==> config.mk <==
export PLATFORM = asap7
export DESIGN_NAME = paralelo_serial
export DESIGN_NICKNAME = d
export VERILOG_FILES = /design/src/rtl/paralelo_serial.sv
export SDC_FILE = /design/constraint.sdc
export NUM_CORES = 1
export LEC_CHECK = 0
export BUFFER_PORTS_ARGS = -buffer_cell BUFx2_ASAP7_75t_R
export CAP_MARGIN = 5
export CELL_PAD_IN_SITES_DETAIL_PLACEMENT = 2
export CELL_PAD_IN_SITES_GLOBAL_PLACEMENT = 2
export CORE_ASPECT_RATIO = 0.9
export CORE_MARGIN = 2.5
export CORE_UTILIZATION = 44
export CORNER = TC
export DETAILED_ROUTE_END_ITERATION = 8
export GPL_TIMING_DRIVEN = 0
export PLACE_DENSITY_LB_ADDON = 0.1
export SYNTH_ARGS = -nofsm -noshare
export SYNTH_HDL_FRONTEND = slang
export SYNTH_SLANG_ARGS = --single-unit
export TNS_END_PERCENT = 30
==> constraint.sdc <==
# times in ps, capacitances in fF
create_clock -name clk_32f -period 630 [get_ports clk_32f]
set_input_delay 94.5 -clock clk_32f [delete_from_list [all_inputs] [get_ports clk_32f]]
set_output_delay 94.5 -clock clk_32f [all_outputs]
set_load 2 [all_outputs]
==> src/rtl/paralelo_serial.sv <==
// rtl/paralelo_serial.sv - parallel-to-serial transmitter with COM fill and startup COM burst
// Bytes enter through a one-deep buffer and leave MSB-first, one bit per clk_32f cycle.
module paralelo_serial #(
    parameter int          N_COM = 4,
    parameter logic [7:0]  COM   = 8'hBC
) (
    input  logic       clk_32f,
    input  logic       reset,
    input  logic [7:0] data_in,
    input  logic       valid_in,
    output logic       ready,
    output logic       data_out,
    output logic       active,
    output logic       data_sent
);

    typedef enum logic {
        ST_INIT,
        ST_ACTIVE
    } state_t;

    state_t     state_q, state_d;
    logic [7:0] shift_q, shift_d;
    logic [2:0] bit_cnt_q, bit_cnt_d;
    logic [3:0] com_sent_q, com_sent_d;
    logic [7:0] buf_q, buf_d;
    logic       buf_full_q, buf_full_d;
    logic       active_q, active_d;
    logic       data_sent_q, data_sent_d;

    logic boundary;
    logic accept;

    always_ff @(posedge clk_32f or posedge reset) begin
        if (reset) begin
            state_q     <= ST_INIT;
            shift_q     <= 8'h00;
            bit_cnt_q   <= 3'd7;
            com_sent_q  <= 4'd0;
            buf_q       <= 8'h00;
            buf_full_q  <= 1'b0;
            active_q    <= 1'b0;
            data_sent_q <= 1'b0;
        end else begin
            state_q     <= state_d;
            shift_q     <= shift_d;
            bit_cnt_q   <= bit_cnt_d;
            com_sent_q  <= com_sent_d;
            buf_q       <= buf_d;
            buf_full_q  <= buf_full_d;
            active_q    <= active_d;
            data_sent_q <= data_sent_d;
        end
    end

    always_comb begin
        state_d     = state_q;
        shift_d     = shift_q;
        bit_cnt_d   = bit_cnt_q;
        com_sent_d  = com_sent_q;
        buf_d       = buf_q;
        buf_full_d  = buf_full_q;
        active_d    = active_q;
        data_sent_d = 1'b0;

        boundary = (bit_cnt_q == 3'd7);
        ready    = (state_q == ST_ACTIVE) && (!buf_full_q || boundary);
        accept   = valid_in && ready;

        if (boundary) begin
            bit_cnt_d = 3'd0;
            if (state_q == ST_ACTIVE && buf_full_q) begin
                shift_d     = buf_q;
                buf_full_d  = 1'b0;
                data_sent_d = 1'b1;
            end else begin
                shift_d = COM;
            end
            // The burst is complete once N_COM bytes have fully left the shifter.
            if (state_q == ST_INIT) begin
                if (com_sent_q == 4'(N_COM)) begin
                    state_d  = ST_ACTIVE;
                    active_d = 1'b1;
                end else begin
                    com_sent_d = com_sent_q + 4'd1;
                end
            end
        end else begin
            shift_d   = {shift_q[6:0], 1'b0};
            bit_cnt_d = bit_cnt_q + 3'd1;
        end

        // A write after the drain above keeps buf_full set when both happen together.
        if (accept) begin
            buf_d      = data_in;
            buf_full_d = 1'b1;
        end
    end

    assign data_out  = shift_q[7];
    assign active    = active_q;
    assign data_sent = data_sent_q;

endmodule

==> out/qor.yml, run 1 <==
outcome:
  status: "completed"
yosys:
  avgSynthCellArea_um2: 0.1753
  synth_top_cell_area_share: 0.5959
  synth_top_area_cell: "DFFASRHQNx1"
  yosysUniqueCellTypes: 25
  synthFlopType: "DFFASRHQNx1"
  synth.most_common_cell: "DFFASRHQNx1"
  synthArstFlopShare: 1.000
  ys_ff_latch: 27
  synth_commonest_cells: "27 x DFFASRHQNx1, 18 x INVx1, 11 x OR3x1"
  netlist_area_um2: 17.18
  synth_area_leaders: "DFFASRHQNx1 60%, OA22x2 5.9%, OR3x1 5.6%, INVx1 4.6%, AOI22x1 4.2%"
  ys_warn_count: 1
  syn_inst: 98
  yosysSeqAreaShare: 0.5959
die:
  die_w_um: 11.59
  fp.dieH_um: 10.93
  initial_core_util: 0.4636
  rows: 21
  coreArea_um2: 37.05
  dieArea_um2: 126.6
  pin_count: 15
layout:
  diodes: 0
  fillers: 244
  nNetsFinal: 154
  final_area_um2: 20.85
  drive_gt1_frac: 0.2676
  area_growth_pct: 21.39
  multi_input_area_um2: 5.745
  seq_area_um2: 10.24
cts:
  cts_tree: "done"
  root_buffer: "BUFx2"
  cts_resized: 0
  cts.sinks: 27
  cts_hold_buf: 0
  clkLatencyLatePin_ps: 51
  cts_htree_levels: 1
  cts.clk_slew.worst_paths_ps: 44
  cts_buffers: 3
  cts_buffer_depth: 2
  cts_setup_buffers: 0
critical_path:
  crit_arrival_ps: 281
  critical_path.cell_chain: "OR3x1, BUFx6f, AND2x2, NOR2x1, BUFx2"
  cp_data_required_time_ps: 536
  cpMaxStageDelayCell: "DFFASRHQNx1"
  crit_family: "simple AND/OR/NAND/NOR gates"
  crit_path_max_incr_delay_ps: 86
  cp_max_fo: 10
  start_kind: "flop"
  criticalPathCategory: "reg2out"
  critPathBufInv: 2
  endpoint_kind: "output pin"
timing:
  period_share: 0.5965
  rsz0062_at_grt: "false"
  finalCriticalPeriod_ps: 375.8
  finalSetupViolCount: 0
  finalClockSkew_ps: 5.710
  setup_tns_ps: 0
  relSlewSlack: 0.2605
  maxSlewViolCount: 0
  fmax_mhz: 2661
  hold_violations: 0
  tightest_slew_ps: 236.7
  hold_slack_ps: 49.82
  final.setup.worst_slack_ps: 254.2
power:
  p_sw_uw: 22.10
  power_frac_comb: 0.135
  ir_drop_uv: 1120
  p_leak_nw: 13.02
  power_frac_clock: 0.271
  pwr-share-seq: 0.593
  power_density_mw_per_mm2: 3674
  swShare: 0.2886
  p_int_uw: 54.48
placed_design:
  io_buffers: 14
  hpwl_um: 259.4
  place_congestion: 0.4774
  place_ws_ps: 319.3
  placed_area_um2: 20.56
drt:
  wirelength_um: 342
  dr.pass1.iters: 4
  antenna_left: 0
  vias: 1086
  avgRoutedWirePerCell_um: 1.859
  drc: 0
  drt_iter0_markers: 38
  via_per_inst: 5.902
global_route:
  grt_max_degree: 28
  grt_overflow: 0
  grt_usage: 0.03290
  grt_first_pass_wirelength_um: 542
  grt_pass1_vias: 1085
job:
  drv_cap: 0
min_path:
  hold_class: "reg2reg"
## worst paths after layout
check | startpoint | end | slack (ps) | cells after the start
worst max-delay path | bit_cnt_q[0] | ready | 254 | 5
worst min-delay path | shift_q[3] | shift_q[4] | 50 | 1
worst max register to register | bit_cnt_q[0] | buf_q[4] | 386 | 4
worst min register to register | shift_q[3] | shift_q[4] | 50 | 1
max in group asynchronous | reset | bit_cnt_q[2] | 441 | 2
min in group asynchronous | reset | com_sent_q[3] | 97 | 2
## cell families after synthesis
family | share of synthesized area
xor gates and xnor gates | 0.03905
DFF | 0.5959
AOI/OAI and AO/OA | 0.1859
buffers and inverters | 0.06706
other | 0.002547
and+or+nand+nor | 0.1095
## power groups by stage
| stage | Sequential (mW) | Clock (mW) | Combinational [mW] |
|---|---|---|---|
| floorplan | 0.0465 | 0 | 0.00794 |
| global placement | 0.0468 | 0 | 0.0100 |
| detailed placement | 0.0469 | 0 | 0.0103 |
| CTS | 0.0455 | 0.0214 | 0.0103 |
| global route | 0.0457 | 0.0226 | 0.0111 |
| finish | 0.0454 | 0.0208 | 0.0104 |
## metrics by stage
step           utilization  total power [mW]  cells
2_1_floorplan            -           0.05449    124
3_3_place_gp        0.5549           0.05682    180
3_5_place_dp        0.5549           0.05726    180
4_1_cts             0.5628           0.07723    184
5_1_grt             0.5628           0.07931    184
6_report            0.5628           0.07660    184
## sequential cells by signal, summed over array words and instances (netlist names)
register / cells
buf_q: 8
data_sent: 1
shift_q: 8
bit_cnt_q: 3
active: 1
buf_full_q: 1
state_q: 1
com_sent_q: 4
## metal layers
metal,up-vias,wire [um],GRT usage
M7,-,0,0
M6,0,0,0
M5,0,14,0.01336
M4,11,29,0.01564
M3,50,174,0.06723
M2,636,123,0.06420
M1,389,-,-
## final cells by class
| type | instances | share of cell area |
|---|---|---|
| timing repair buffer | 14 | 0.04895 |
| clock buffer | 4 | 0.01399 |
| tap | 42 | 0.05874 |
| tie | 27 | 0.05664 |
| inverter | 19 | 0.04056 |
| multi-input combinational | 48 | 0.2755 |
| buffer | 3 | 0.01469 |
| sequential | 27 | 0.4909 |
## layout by cell type (no fill, tap or decap)
master / n
AND2x2: 3
AND4x1: 1
AO21x1: 4
AOI21x1: 1
AOI22x1: 5
BUFx2: 19
BUFx3: 1
BUFx6f: 1
DFFASRHQNx1: 27
INVx1: 18
INVx2: 1
NOR2x1: 2
NOR3x1: 1
OA211x2: 1
OA21x2: 2
OA22x2: 7
OA31x2: 1
OAI22x1: 3
OR3x1: 11
OR4x1: 1
OR5x1: 1
TIEHIx1: 27
XNOR2x1: 2
XNOR2x2: 1
XOR2x2: 1
(Power assumes the default switching activity.)
==> run 2: changes to the inputs <==
CORE_UTILIZATION = 41   (was 44)
clock period = 360 ps   (was 630 ps; I/O delays follow)
==> run 2 against run 1 <==
  * Clock-buffer cell count unchanged
  * Cell count is 1.1% higher
  * Global-route usage rose by 0.065 points
  * Worst setup slack got worse by 230 ps
  * First-iteration DRC count grew 32%
  * Combinational power is 72% higher
  * Register-to-register slack lost 270 ps
  * Wire length rose by 0.29%
  * Critical path type unchanged
  * Largest power group unchanged
==> out/qor.yml, run 2 (synthesis results as in run 1) <==
global_route:
  grt_max_degree: 28
  grt_pass1_vias: 1067
  grt_usage: 0.03355
  grt_first_pass_wirelength_um: 554
  grt_overflow: 0
layout:
  largestRegisters: "buf_q x8, shift_q x8, com_sent_q x4"
  final_cell_mix: "27 x DFFASRHQNx1, 27 x TIEHIx1, 19 x BUFx2"
  drive_gt1_frac: 0.2676
  diodes: 0
  area_growth_pct: 21.73
  nNetsFinal: 154
critical_path:
  criticalPathCategory: "reg2out"
  cp_data_required_time_ps: 306
  crit_start: "bit_cnt_q[0]"
  crit_arrival_ps: 284
  start_kind: "flop"
  r2r-start: "bit_cnt_q[0]"
  endpoint_kind: "output pin"
  cp_max_fo: 10
timing:
  maxSlewViolCount: 0
  hold_slack_ps: 19.00
  finalCriticalPeriod_ps: 337.7
  hold_violations: 0
  relSlewSlack: 0.2666
  rsz0062_at_grt: "false"
  fmax_mhz: 2961
  setup_tns_ps: 0
  finalClockSkew_ps: 5.553
  tightest_slew_ps: 234.7
  period_share: 0.9380
  finalSetupViolCount: 0
drt:
  avgRoutedWirePerCell_um: 1.844
  dr.pass1.iters: 2
  wirelength_um: 343
  vias: 1079
  antenna_left: 0
  via_per_inst: 5.801
  drt_iter0_markers: 50
  drc: 0
cts:
  cts_resized: 0
  clkLatencyLatePin_ps: 52
  root_buffer: "BUFx2"
  cts_setup_buffers: 0
  cts_hold_buf: 0
  cts.clk_slew.worst_paths_ps: 45
  cts_buffers: 3
  cts.sinks: 27
  cts_tree: "done"
  cts_htree_levels: 1
  cts_buffer_depth: 2
die:
  die_w_um: 11.82
  coreArea_um2: 40.10
  rows: 22
  dieArea_um2: 131.7
  initial_core_util: 0.4284
  fp.dieH_um: 11.14
  pin_count: 15
min_path:
  hold_path.startpoint: "valid_in"
  hold_class: "in2reg"
outcome:
  status: "completed"
power:
  total_power_uw: 135.1
  p_leak_nw: 13.02
  ir_drop_uv: 2157
  power_density_mw_per_mm2: 6459
placed_design:
  hpwl_um: 253.8
  io_buffers: 14
  place_congestion: 0.4799
job:
  drv_cap: 0
run 2: cell counts in the layout (fill, tap and decap cells not counted):
Identical to the previous run, type by type.
run 2: metrics by stage:
stage | util | worst slack (ps) | instances | cell area [um2]
2_1_floorplan | - | 119.7 | 124 | 18.31
3_3_place_gp | 0.5142 | 91.51 | 182 | 20.62
3_5_place_dp | 0.5142 | 87.76 | 182 | 20.62
4_1_cts | 0.5215 | 21.88 | 186 | 20.91
5_1_grt | 0.5215 | 9.864 | 186 | 20.91
6_report | 0.5215 | 22.33 | 186 | 20.91
run 2: routing by layer:
layer  up-vias  wire (um)  GRT usage
M1         387          -          -
M2         635        128    0.06894
M3          47        164    0.06267
M4          10         28    0.01476
M5           0         21    0.01838
M6           0          0          0
M7           -          0          0
run 2: power breakdown:
part / total (mW) / internal (mW) / switching [mW]
registers: 0.0795 / 0.0755 / 0.00397
logic: 0.0179 / 0.00843 / 0.00949
clock network: 0.0377 / 0.0114 / 0.0263
total: 0.135 / 0.0953 / 0.0397
run 2: worst paths after layout:
path	slack (ps)	cells past startpoint	endpoint
max	22	5	ready
min	19	2	buf_full_q
max reg2reg	113	4	buf_q[4]
min reg2reg	46	1	shift_q[7]
max in group asynchronous	214	2	bit_cnt_q[2]
min in group asynchronous	53	2	com_sent_q[0]
run 2: layout make-up:
type / instances / area (um2)
tie: 27 / 1.181
sequential: 27 / 10.24
inverter: 19 / 0.8456
buffer: 3 / 0.3062
tap: 44 / 1.283
clock buffer: 4 / 0.2916
timing repair buffer: 14 / 1.021
fill: 258 / 19.19
multi-input combinational: 48 / 5.745
run 2: critical path: stages (launching register included):
cell         delay, ps
DFFASRHQNx1         87
OR3x1               43
BUFx6f              27
AND2x2              35
NOR2x1              14
BUFx2               23
